==> src/rtl/lsu_pkg.sv <==
// Shared types and constants for the load/store unit: op encoding, FSM states,
// error causes and the request legality check.
package lsu_pkg;

    localparam int OP_W = 3;

    typedef enum logic [2:0] {
        OP_LW  = 3'd0,
        OP_SW  = 3'd1,
        OP_LB  = 3'd2,
        OP_LBU = 3'd3,
        OP_SB  = 3'd4
    } lsu_op_e;

    typedef enum logic [1:0] {
        ST_IDLE,
        ST_READ,
        ST_WRITE,
        ST_RESP
    } lsu_state_e;

    localparam logic [1:0] ERR_NONE       = 2'd0;
    localparam logic [1:0] ERR_ILLEGAL_OP = 2'd1;
    localparam logic [1:0] ERR_MISALIGNED = 2'd2;
    localparam logic [1:0] ERR_RANGE      = 2'd3;

    function automatic logic [1:0] err_cause(input logic [2:0]  op,
                                             input logic [15:0] ea,
                                             input logic [15:0] words);
        if (op > 3'd4)
            return ERR_ILLEGAL_OP;
        if ((op == OP_LW || op == OP_SW) && ea[0])
            return ERR_MISALIGNED;
        if ({1'b0, ea[15:1]} >= words)
            return ERR_RANGE;
        return ERR_NONE;
    endfunction

endpackage

==> src/rtl/lsu_if.sv <==
// Request/response handshake between the pipeline (master) and the LSU (slave).
interface lsu_if;
    import lsu_pkg::*;

    logic            req_valid;
    logic            req_ready;
    logic [OP_W-1:0] req_op;
    logic [15:0]     req_base;
    logic [15:0]     req_offset;
    logic [15:0]     req_wdata;
    logic            rsp_valid;
    logic            rsp_ready;
    logic [15:0]     rsp_rdata;
    logic            rsp_err;

    modport master (
        output req_valid, req_op, req_base, req_offset, req_wdata, rsp_ready,
        input  req_ready, rsp_valid, rsp_rdata, rsp_err
    );

    modport slave (
        input  req_valid, req_op, req_base, req_offset, req_wdata, rsp_ready,
        output req_ready, rsp_valid, rsp_rdata, rsp_err
    );
endinterface

==> src/rtl/lsu_byte_lane.sv <==
// Byte extraction (sign/zero extend) and byte merge for one 16-bit word.
module lsu_byte_lane (
    input  logic [15:0] word,
    input  logic        lane,
    input  logic [7:0]  byte_in,
    input  logic        sign_ext,
    output logic [15:0] extracted,
    output logic [15:0] merged
);
    logic [7:0] sel;

    assign sel       = lane ? word[15:8] : word[7:0];
    assign extracted = sign_ext ? {{8{sel[7]}}, sel} : {8'h00, sel};
    assign merged    = lane ? {byte_in, word[7:0]} : {word[15:8], byte_in};
endmodule

==> src/rtl/load_store_unit.sv <==
// Single-outstanding load/store unit for a 16-bit word memory with byte access.
// state   | meaning
// IDLE    | ready for a request; operands captured on acceptance
// READ    | one-cycle memory read (loads, and SB before its merge)
// WRITE   | one-cycle memory write (SW data or SB merged word)
// RESP    | response held until rsp_ready
module load_store_unit
    import lsu_pkg::*;
#(
    parameter int MEM_WORDS = 8
) (
    input  logic        clk,
    input  logic        rst_n,
    lsu_if.slave        bus,
    output logic        mem_wr_en,
    output logic [15:0] mem_wr_Addr,
    output logic [15:0] mem_wr_data,
    output logic        mem_read_en,
    output logic [15:0] mem_rd_Addr,
    input  logic [15:0] mem_rd_data
);
    localparam logic [15:0] WORDS_LIM = 16'(MEM_WORDS);

    lsu_state_e  state_q, state_d;
    logic [2:0]  op_q;
    logic [15:0] ea_q, wdata_q, merged_q, rdata_q;
    logic        err_q;
    logic [15:0] ea;
    logic        req_err;
    logic [15:0] lane_ext, lane_merged;

    assign ea      = bus.req_base + bus.req_offset;
    assign req_err = (err_cause(bus.req_op, ea, WORDS_LIM) != ERR_NONE);

    lsu_byte_lane u_lane (
        .word      (mem_rd_data),
        .lane      (ea_q[0]),
        .byte_in   (wdata_q[7:0]),
        .sign_ext  (op_q == OP_LB),
        .extracted (lane_ext),
        .merged    (lane_merged)
    );

    always_ff @(posedge clk or negedge rst_n) begin
        if (!rst_n)
            state_q <= ST_IDLE;
        else
            state_q <= state_d;
    end

    // req_ready is gated by rst_n so it reads low for the whole reset window.
    always_comb begin
        state_d       = state_q;
        bus.req_ready = 1'b0;
        bus.rsp_valid = 1'b0;
        bus.rsp_rdata = 16'h0000;
        bus.rsp_err   = 1'b0;
        mem_read_en   = 1'b0;
        mem_rd_Addr   = 16'h0000;
        mem_wr_en     = 1'b0;
        mem_wr_Addr   = 16'h0000;
        mem_wr_data   = 16'h0000;
        case (state_q)
            ST_IDLE: begin
                bus.req_ready = rst_n;
                if (bus.req_valid && rst_n) begin
                    if (req_err)
                        state_d = ST_RESP;
                    else if (bus.req_op == OP_SW)
                        state_d = ST_WRITE;
                    else
                        state_d = ST_READ;
                end
            end
            ST_READ: begin
                mem_read_en = 1'b1;
                mem_rd_Addr = {1'b0, ea_q[15:1]};
                state_d     = (op_q == OP_SB) ? ST_WRITE : ST_RESP;
            end
            ST_WRITE: begin
                mem_wr_en   = 1'b1;
                mem_wr_Addr = {1'b0, ea_q[15:1]};
                mem_wr_data = (op_q == OP_SW) ? wdata_q : merged_q;
                state_d     = ST_RESP;
            end
            ST_RESP: begin
                bus.rsp_valid = 1'b1;
                bus.rsp_rdata = rdata_q;
                bus.rsp_err   = err_q;
                if (bus.rsp_ready)
                    state_d = ST_IDLE;
            end
            default: state_d = ST_IDLE;
        endcase
    end

    // SB keeps the merged word from its READ cycle so WRITE needs no second read.
    always_ff @(posedge clk or negedge rst_n) begin
        if (!rst_n) begin
            op_q     <= 3'd0;
            ea_q     <= 16'h0000;
            wdata_q  <= 16'h0000;
            merged_q <= 16'h0000;
            rdata_q  <= 16'h0000;
            err_q    <= 1'b0;
        end else begin
            if (state_q == ST_IDLE && bus.req_valid) begin
                op_q    <= bus.req_op;
                ea_q    <= ea;
                wdata_q <= bus.req_wdata;
                err_q   <= req_err;
                rdata_q <= 16'h0000;
            end
            if (state_q == ST_READ) begin
                merged_q <= lane_merged;
                if (op_q != OP_SB)
                    rdata_q <= (op_q == OP_LW) ? mem_rd_data : lane_ext;
            end
        end
    end
endmodule

==> src/flat_wrapper.sv <==
// flat-port wrapper written by rule: the top's interface ports become plain ports
module load_store_unit_flat import lsu_pkg::*;
#(
    parameter int MEM_WORDS = 8
)
  (clk, rst_n, mem_wr_en, mem_wr_Addr, mem_wr_data, mem_read_en, mem_rd_Addr, mem_rd_data, bus_req_valid, bus_req_op, bus_req_base, bus_req_offset, bus_req_wdata, bus_rsp_ready, bus_req_ready, bus_rsp_valid, bus_rsp_rdata, bus_rsp_err);
  lsu_if bus_i ();
  input  logic clk;
  input  logic rst_n;
  output logic mem_wr_en;
  output logic [15:0] mem_wr_Addr;
  output logic [15:0] mem_wr_data;
  output logic mem_read_en;
  output logic [15:0] mem_rd_Addr;
  input  logic [15:0] mem_rd_data;
  input wire logic [$bits(bus_i.req_valid)-1:0] bus_req_valid;
  input wire logic [$bits(bus_i.req_op)-1:0] bus_req_op;
  input wire logic [$bits(bus_i.req_base)-1:0] bus_req_base;
  input wire logic [$bits(bus_i.req_offset)-1:0] bus_req_offset;
  input wire logic [$bits(bus_i.req_wdata)-1:0] bus_req_wdata;
  input wire logic [$bits(bus_i.rsp_ready)-1:0] bus_rsp_ready;
  output wire logic [$bits(bus_i.req_ready)-1:0] bus_req_ready;
  output wire logic [$bits(bus_i.rsp_valid)-1:0] bus_rsp_valid;
  output wire logic [$bits(bus_i.rsp_rdata)-1:0] bus_rsp_rdata;
  output wire logic [$bits(bus_i.rsp_err)-1:0] bus_rsp_err;
  assign bus_i.req_valid = bus_req_valid;
  assign bus_i.req_op = bus_req_op;
  assign bus_i.req_base = bus_req_base;
  assign bus_i.req_offset = bus_req_offset;
  assign bus_i.req_wdata = bus_req_wdata;
  assign bus_i.rsp_ready = bus_rsp_ready;
  assign bus_req_ready = bus_i.req_ready;
  assign bus_rsp_valid = bus_i.rsp_valid;
  assign bus_rsp_rdata = bus_i.rsp_rdata;
  assign bus_rsp_err = bus_i.rsp_err;
  load_store_unit #(.MEM_WORDS(MEM_WORDS)) u_core (.clk(clk), .rst_n(rst_n), .bus(bus_i), .mem_wr_en(mem_wr_en), .mem_wr_Addr(mem_wr_Addr), .mem_wr_data(mem_wr_data), .mem_read_en(mem_read_en), .mem_rd_Addr(mem_rd_Addr), .mem_rd_data(mem_rd_data));
endmodule
==> config.mk <==
export PLATFORM = asap7
export DESIGN_NAME = load_store_unit_flat
export DESIGN_NICKNAME = d
export VERILOG_FILES = /design/src/rtl/lsu_pkg.sv /design/src/rtl/lsu_if.sv /design/src/rtl/lsu_byte_lane.sv /design/src/rtl/load_store_unit.sv /design/src/flat_wrapper.sv
export SDC_FILE = /design/constraint.sdc
export NUM_CORES = 1
export LEC_CHECK = 0
export BUFFER_PORTS_ARGS = -buffer_cell BUFx4_ASAP7_75t_R
export CAP_MARGIN = 20
export CORE_ASPECT_RATIO = 0.7
export CORE_MARGIN = 0.75
export CORE_UTILIZATION = 35
export CORNER = TC
export DETAILED_ROUTE_END_ITERATION = 7
export GPL_ROUTABILITY_DRIVEN = 0
export PLACE_DENSITY = 0.6
export SKIP_LAST_GASP = 1
export SYNTH_ARGS = -nofsm -noshare
export SYNTH_HDL_FRONTEND = slang
export SYNTH_SLANG_ARGS = --single-unit
export TNS_END_PERCENT = 30
==> constraint.sdc <==
# times in ps, capacitances in fF
create_clock -name clk -period 400 [get_ports clk]
set_clock_uncertainty 15 [all_clocks]
set_input_delay 20 -clock clk [delete_from_list [all_inputs] [get_ports clk]]
set_output_delay 20 -clock clk [all_outputs]
set_load 2 [all_outputs]
# --- Word level (Yosys, flattened, before mapping) ---
# Cells that the tools add are included.
op_classes:
  n_addsub: 1
  mul: 0
  n_div: 0
  order_cmp: 2
  n_eq_ne: 10
  n_shift: 0
  muxes: 35
  n_bitwise: 0
  reduce_logical: 9
op_table:
  columns: ["operator", "count"]
  rows:
  - ["2-to-1 mux 16 bit", 9]
  - ["2-to-1 mux 15 bit", 2]
  - ["2-to-1 mux 2 bit", 10]
  - ["adder 16 bit", 1]
  - ["greater-or-equal comparator 15 x 4 -> 1 bit, second input constant", 1]
  - ["2-to-1 mux 1 bit", 12]
  - ["2-to-1 mux 8 bit", 1]
  - ["one-hot mux 2 bit (4 select lines)", 1]
  - ["equality test 3 x 1 -> 1 bit, second input constant", 2]
  - ["zero test 3 bit", 2]
  - ["equality test 2 bit, second input constant", 2]
  - ["equality test 3 x 2 -> 1 bit, second input constant", 1]
  - ["equality test 3 bit, second input constant", 1]
  - ["> comparator 3 bit, second input constant", 1]
  - ["logical AND 1 bit", 3]
  - ["inequality test 3 bit, second input constant", 1]
  - ["equality test 2 x 1 -> 1 bit, second input constant", 1]
  - ["zero test 2 bit", 1]
  - ["inequality test 2 x 1 -> 1 bit, second input constant", 1]
  - ["inequality test 2 bit, second input constant", 1]
  - ["AND reduction 2 bit", 1]
  - ["nonzero test 2 bit", 1]
  - ["logical OR 1 bit", 1]
word_totals:
  register_bits: 70
  latch_bits: 0
  ramBits: 0
  mem_bits_ro: 0
  inputBits: 71
  out_inout_bits: 69
  wordCells: 64
  n_memories: 0

# --- Depth between registers and ports, before layout ---
# Gate-level depths: netlist of the first run.
depth:
  ltp_word: 14
  depth_mapped: 11
  depth_no_buf: 11

# --- Hierarchy ---
# Synthesis of the first run repeated with hierarchy kept, for this count alone.
hier_totals:
  cells_unflattened: 616
  hier_area_um2: 76.428
modules_own_cells:
  columns: ["mod", "n_inst", "cells_each", "area_each_um2", "seq_area_each_um2"]
  rows:
  - ["load_store_unit", 1, 555, 71.238, 26.536]
  - ["lsu_byte_lane", 1, 61, 5.190, 0.000]

# --- Worst setup path after synthesis of the first run ---
# OpenSTA, ideal clock, no wires.
synth_path:
  path_kind: "input-to-reg"
  from: "in bus_req_offset[0]"
  to: "reg u_core.state_q[0]"
  setup_time_ps: 8.5
  t_arrival_ps: 339.1
  t_required_ps: 376.5
  path_slack_ps: 37.3
  path_stages: 11
  path_buffers: 0
  cell_sequence: "AND2x2 > FAx1 > INVx1 > AO221x1 > AO221x1 > AO21x1 > XOR2x2 > OR4x1 > OR4x1 > OR4x1 > OA211x2"
synth_via:
  elab_chain_cells: 12
  word_cells_on_any_way: 17
  cone_classes: "add/sub: 1; order compare: 1; mux: 13; reduce/logical: 2"
synth_rtl:
  columns: ["element", "line_no", "source"]
  rows:
  - ["start: declaration", "flat_wrapper.sv:19", "input wire logic [$bits(bus_i.req_offset)-1:0] bus_req_offset;"]
  - ["adder 16 bit (*)", "load_store_unit.sv:32", "assign ea = bus.req_base + bus.req_offset;"]
  - ["greater-or-equal comparator 15 x 4 -> 1 bit", "lsu_pkg.sv:34", "if ({1'b0, ea[15:1]} >= words)"]
  - ["2-to-1 mux 1 bit (2 in series)", "lsu_pkg.sv:34", null]
  - ["2-to-1 mux 1 bit", "lsu_pkg.sv:32", "if ((op == OP_LW || op == OP_SW) && ea[0])"]
  - ["2-to-1 mux 2 bit", "lsu_pkg.sv:36", "return ERR_NONE;"]
  - ["2-to-1 mux 2 bit (*)", "lsu_pkg.sv:34", null]
  - ["2-to-1 mux 2 bit (*)", "lsu_pkg.sv:32", null]
  - ["nonzero test 2 bit (*)", "load_store_unit.sv:33", "assign req_err = (err_cause(bus.req_op, ea, WORDS_LIM) != ERR_NONE);"]
  - ["2-to-1 mux 2 bit (*)", "load_store_unit.sv:67", "if (req_err)"]
  - ["2-to-1 mux 2 bit (*)", "load_store_unit.sv:66", "if (bus.req_valid && rst_n) begin"]
  - ["one-hot mux 2 bit (4 select lines) (*)", "load_store_unit.sv:63", "case (state_q)"]
  - ["end signal: assignment", "load_store_unit.sv:48", "state_q <= state_d;"]
  - ["end: declaration", "load_store_unit.sv:24", "lsu_state_e state_q, state_d;"]
# Every way passes the cells marked *; elsewhere a longest branch is shown, timed or not. The select of a mux whose other input is x is not followed.
# A chain may end at the register's enable or synchronous reset.

# --- Final worst setup path of the first run ---
layout_path:
  from: "reg u_core.state_q[1]"
  to: "out mem_wr_data[15]"
layout_via:
  elab_chain_cells: 2
layout_rtl:
  columns: ["element", "line_no", "source"]
  rows:
  - ["equality test 2 bit", "load_store_unit.sv:63", null]
  - ["2-to-1 mux 16 bit", "load_store_unit.sv:63", null]
  - ["end: declaration", "flat_wrapper.sv:12", "output logic [15:0] mem_wr_data;"]
# No other way between the ends.

==> impl_results.md, run 1 <==
* Num ports at 140
* Die Height at 13.4 µm
* Yosys cell types at 26
* WL/cell at roughly 1.9 µm
* Yosys top cell area share at 0.376
* Synth area leaders: DFFASRHQNx1, NOR2x1, AO21x1, NAND2x1, OA21x2
* Die extent in x at between 15 and 20 µm
* Port Buf Inserts at around 140
* Vias at roughly 6k
* Cells after Synth at 545
* Arrival time worst endpoint at between 300 and 400 ps
* Clk sinks at 70
* Final setup viols at 0
* Final Cycle Share at 0.952
* Total Wirelength at ~1.7 mm
* Ys Warns at 1
* Util after Layout at 0.489
* Hold Crit Class: in -> reg
* Final nets at ~900
* Critical path type: reg -> out
* DRC at 0
* Unrepaired setup endpoints after global routing: no
* Final Max Slew Viols at 0
* Min cycle time layout at between 300 and 400 ps
* Drt via density at around 6.5
* Tot Pwr at 1.45 mW
* Seq cells post-synth at 70
* Synth Flop Type: DFFASRHQNx1
* Starting Density at 0.359
* Row cnt at 43
* Worst skew pair latency at ~63 ps
* H-tree levels at 3
* Max Clk Rate at about 2600 MHz
* Setup crit start kind: flop
* Antenna fix cells at 0
* Crit path max fanout at 18
* Clock buffer depth at 2
* Synth Cell Area at approximately 70 µm²
* Area of the die at around 250 µm²
* Vias in the first global route at 5591
* Outcome: completed
* CTS tree: built
* Sequential element share of the synthesized area at 0.376
* Remaining global-route overflow at 0
* Largest net degree at the start of global routing at 64
* WHS at roughly 5.2 ps
* Clock Root Buffer: BUFx4
* Syn avg cell area at 0.130 µm²
* Share of cells above drive strength 1 at 0.461
* GRT Util Overall at 0.0841
* Area Overhead vs Synth at 36.3%
* Core Area at 197 µm²
* Global-route wire length before repair at roughly 2.7 mm
* Max_cap viols at 0
* CTS Buf Count at 9
* Hold Fails Final Rpt at 0
* Post-CTS sizing at 0
* CP endpoint kind: primary output
* Leak at about 76 nW
* Dpl hpwl at 1.26 mm
* Worst vdd ir at about 4.2 mV
* Worst Path Required at 365 ps
* Worst-margin pin slew at ~200 ps
* Drt pass-1 iters at 4
* Sum Neg Setup Slack at 0 ps
* Ys async rst share at 1.00
* Routed Antenna Nets at 0
* 1st-iter DRT viols at ~120
* Synth area leader: DFFASRHQNx1
* Clock transition at the registers of the reported paths at ~23 ps
* Rel. slew slack at 0.375
* PD cells at 15100 nW/µm²
-- synth_stat cells (2+ instances only) --
library cell   n
AND2x2        20
AND3x1        11
AND4x1         2
AO21x1        75
AO221x1        5
AO31x2         2
AO32x1         2
AOI21x1        8
BUFx2         33
DFFASRHQNx1   70
INVx1         45
MAJx2         11
NAND2x1       47
NOR2x1        77
OA211x2       28
OA21x2        35
OR2x2         12
OR3x1         24
OR4x1          4
XNOR2x2       13
XOR2x2        16
-- flip-flops by register name, indices dropped and copies added (netlist names) --
name,flops
u_core.state_q,2
u_core.wdata_q,16
u_core.rdata_q,16
u_core.op_q,3
u_core.merged_q,16
u_core.err_q,1
u_core.ea_q,16
-- through the flow --
stage | cell area [µm²] | cells | worst slack (ps)
floorplan | 73.7 | 615 | 37.3
global placement | 88.9 | 818 | -7.67
detailed placement | 88.9 | 818 | -13.8
CTS | 95.8 | 904 | 20.0
global route | 96.2 | 909 | 1.66
finish | 96.2 | 909 | 19.1
-- worst max-delay path: stages, from the launching register on --
cell and delay (ps):
DFFASRHQNx1 83, INVx1 22, NAND2x1 21, INVx1 52
OA211x2 69, BUFx4 29
-- logic make-up after synthesis --
logic type / share of synthesized area
xor+xnor: 0.0659
buf+inv: 0.0620
simple gates: 0.245
fa+ha+maj: 0.0233
flops: 0.376
compound gates: 0.226
other cells: 0.00124
-- layout make-up --
class / count / area [µm²]
fill: 1064 / 101
multi-input combinational: 395 / 39.6
sequential: 70 / 26.5
timing repair buffer: 226 / 20.7
tie: 72 / 3.15
tap: 86 / 2.51
inverter: 45 / 1.97
clock buffer: 13 / 1.57
clock inverter: 2 / 0.160
-- worst paths after layout --
path / to / startpoint / depth (start not counted) / slack [ps]
hold / removal: u_core.op_q[1]$_DFFE_PN0P_ / bus_req_op[1] / 4 / 5
setup reg to reg: u_core.merged_q[12]$_DFFE_PN0P_ / u_core.state_q[0]$_DFFE_PN0P_ / 5 / 61
setup / recovery: mem_wr_data[15] / u_core.state_q[1]$_DFFE_PN0P_ / 5 / 19
min in group asynchronous: u_core.ea_q[1]$_DFFE_PN0P_ / rst_n / 5 / 8
max in group asynchronous: u_core.ea_q[13]$_DFFE_PN0P_ / rst_n / 5 / 273
hold reg to reg: u_core.merged_q[9]$_DFFE_PN0P_ / u_core.merged_q[9]$_DFFE_PN0P_ / 1 / 43
-- report_power, final --
group | switching (mW) | internal (mW)
registers | 0.0966 | 0.351
clock network | 0.0729 | 0.0741
logic | 0.406 | 0.455
total | 0.575 | 0.880
-- metal layers --
layer / wire length [µm] / GRT usage / vias up
M6: 0 / 0 / 0
M3: 727 / 0.149 / 336
M7: 0 / 0 / -
M1: - / - / 2290
M2: 736 / 0.213 / 3167
M5: 70 / 0.0238 / 0
M4: 156 / 0.0287 / 94
-- layout by cell type, fill, tap and decap left out, types with 13 or more instances in the layout --
cell / count
NOR2x1: 77
XOR2x2: 16
AND2x2: 20
OA211x2: 28
TIEHIx1: 70
BUFx2: 77
XNOR2x2: 13
BUFx4: 146
OR3x1: 24
AO21x1: 75
OA21x2: 35
DFFASRHQNx1: 70
INVx1: 45
NAND2x1: 47
-- repair_timing --
item / in CTS / in global routing
hold endpoints to repair: 59 / 6
hold buffers: 71 / 5
setup buffers: 0 / 0
Power figures use the tool's default switching activity.
==> run 2: changes to the inputs <==
- CORE_UTILIZATION: 35 -> 55
- PLACE_DENSITY: 0.6 -> 0.85
- SETUP_SLACK_MARGIN: not set -> 50.0
==> run 2 against run 1 <==
Net effect: clock-buffer cell count unchanged; total power down 1.0%; non-clock buffer count shrank 11; flip-flop and latch count unchanged; worst hold slack got worse by 0.78 ps; first-iteration DRC count grew 46%; via count grew 1.1%; combinational power decreased by 2%; die area down 33%; fmax grew 8.5%; critical path type is now in -> reg; critical endpoint is now u_core.state_q[0]$_DFFE_PN0P_.
==> impl_results.md, run 2 (synthesis results as in run 1) <==
* Outcome: completed
* Rel. slew slack at 0.398 (+0.0234)
* Clock buffer depth at 2 (unchanged)
* Core Area at 124 µm² (-37%)
* Placed Area at 88.3 µm² (-0.72%)
* Tot Pwr at 1.44 mW (-1.0%)
* Unrepaired setup endpoints after global routing: yes
* Util after Layout at 0.767 (+0.278)
* Final setup viols at 0 (unchanged)
* GRT Util Overall at 0.118 (+0.0343)
* Final nets at 880 (-1.2%)
* Worst skew pair latency at 63 ps (about the same)
* Antenna fix cells at 0 (unchanged)
* Min cycle time layout at 351 ps (-29.9 ps)
* CP endpoint kind: flop
* Commonest non-fill, non-tap cell in the layout: BUFx4
* Drt pass-1 iters at 4 (unchanged)
* PD cells at 15200 nW/µm² (+0.23%)
* Area of the die at 165 µm² (-33%)
* Routed wl M4 at 207 µm (+33%)
* Crit path largest cell delay at 45 ps (-39 ps)
* Hold Fails Final Rpt at 0 (unchanged)
* Worst-margin pin slew at 192 ps (-7.49 ps)
* WHS at 4.44 ps (-0.779 ps)
* Place WS at -11.2 ps (+2.62 ps)
* Final Max Slew Viols at 0 (unchanged)
* Slowest-stage cell, CP: OR4x1
* Sequential cell area at 26.5 µm² (unchanged)
* DRC at 0 (unchanged)
* CP most frequent cell: OR4x1
* Remaining global-route overflow at 0 (unchanged)
* Total Wirelength at 1.61 mm (-4.8%)
* Clock Root Buffer: BUFx4
* Leak at 75.2 nW (-0.56%)
* Share of cells above drive strength 1 at 0.454 (-0.00619)
* Max Clk Rate at 2850 MHz (+8.5%)
* Max_cap viols at 0 (unchanged)
* Row cnt at 34 (-21%)
* Routed length on M2 at 581 µm (-21%)
* Drt via density at 6.78 (+4.7%)
* Num ports at 140 (unchanged)
* Setup crit start kind: input port
* Multi-input gate area at 39.7 µm² (+0.15%)
* Logic gate share of total power at 0.589 (-0.003)
* Die extent in x at 15.0 µm (-19%)
* Clk sinks at 70 (unchanged)
* Final Cycle Share at 0.878 (-0.0747)
* M3 WL at 744 µm (+2.3%)
* Final worst slack at 49.0 ps (+29.9 ps)
* CTS Buf Count at 9 (unchanged)
* Post-route design area at 95.0 µm² (-1.2%)
* Fill cells at 603 (-43%)
* Vias at 5951 (+1.1%)
* Worst vdd ir at 5.23 mV (+25%)
* WL/cell at 1.83 µm (-1.5%)
* Net Sw Power at 0.570 mW (-0.87%)
* Routed Antenna Nets at 0 (unchanged)
* Starting Density at 0.570 (+0.211)
* Die Height at 11.0 µm (-18%)
* H-tree levels at 3 (unchanged)
* Most frequent cells in the layout: BUFx4, NOR2x1, AO21x1, DFFASRHQNx1, TIEHIx1
* Clk pwr share at 0.101 (about the same)
* Sw frac at 0.396 (+0.000500)
* Sequential share of power at 0.310 (+0.003)
* 1st-iter DRT viols at 180 (+46%)
* CTS tree: built
* Area Overhead vs Synth at 34.6%
* Vias in the first global route at 5548 (-0.77%)
* Global-route wire length before repair at 2.56 mm (-4.8%)
* P_int at 0.870 mW (-1.1%)
* Dpl hpwl at 1.18 mm (-6.5%)
* Arrival time worst endpoint at 391 ps (+45 ps)
* Hold Crit Class: in -> reg
* Crit path cell chain: BUFx4, AND2x4, FAx1, INVx1, AO221x1, AO221x1, AO21x1, XOR2x2, OR4x1, OR4x1, OR4x1, OA211x2
* Port Buf Inserts at 137 (unchanged)
* Largest net degree at the start of global routing at 64 (unchanged)
* Critical path type: in -> reg
* Clock transition at the registers of the reported paths at 19 ps (-3 ps)
* Crit path max fanout at 3 (-15)
* Worst Path Required at 440 ps (+75 ps)
-- run 2: cell types whose count changed in the layout (fill, tap and decap cells not counted), sizes merged --
cell / change
INV: -2
BUF: -11
-- run 2: area by class of cell --
type,count,share of cell area
Timing Repair Buffer,215,0.211
Sequential cell,70,0.279
Multi-Input combinational cell,395,0.417
Tie cell,72,0.0331
Tap cell,68,0.0209
Clock buffer,13,0.0176
Inverter,45,0.0210
-- run 2: layer usage --
metal,up-vias,GRT usage,share of wire
M1,2266,-,-
M2,3105,0.288,0.36
M3,485,0.223,0.46
M4,95,0.0322,0.13
M5,0,0.0402,0.047
M6,0,0,0
M7,-,0,0
-- run 2: stage by stage --
stage                     cells  setup TNS (ps)
after floorplan             615               0
after global placement      798           -4.04
after detailed placement    798           -15.9
after CTS                   868               0
after global routing        878               0
final                       878               0
-- run 2: repair_timing --
item | in CTS | in global routing
hold buffers | 57 | 8
gates resized for setup | 4 | 3
setup buffers | 0 | 2
hold endpoints to repair | 59 | 8
endpoints found under the setup margin | 17 | 27
pin swaps | 0 | 1
-- run 2: power groups by stage --
stage	clock network [mW]	registers, mW	logic (mW)
after floorplan	0	0.434	0.618
after global placement	0	0.450	0.812
after detailed placement	0	0.452	0.819
after CTS	0.146	0.447	0.833
after global routing	0.153	0.453	0.884
final	0.146	0.446	0.848
-- run 2: worst max-delay path, delay by kind of cell --
kind	cells	cell delay (ps)
AOI/OAI and AO/OA	4	139
xor gates and xnor gates	1	31
adders and majority gates	1	21
buffers and inverters	2	43
and+or+nand+nor	4	135
-- run 2: worst paths after layout --
path | from | end | cells after the start | slack [ps]
worst min register to register | u_core.merged_q[11]$_DFFE_PN0P_ | u_core.merged_q[11]$_DFFE_PN0P_ | 1 | 43
min in group asynchronous | rst_n | u_core.ea_q[15]$_DFFE_PN0P_ | 5 | 16
worst max-delay path | bus_req_offset[0] | u_core.state_q[0]$_DFFE_PN0P_ | 12 | 49
worst min-delay path | bus_req_wdata[0] | u_core.wdata_q[0]$_DFFE_PN0P_ | 4 | 4
worst max register to register | u_core.state_q[0]$_DFFE_PN0P_ | u_core.rdata_q[6]$_DFF_PN0_ | 6 | 83
max in group asynchronous | rst_n | u_core.merged_q[4]$_DFFE_PN0P_ | 5 | 270
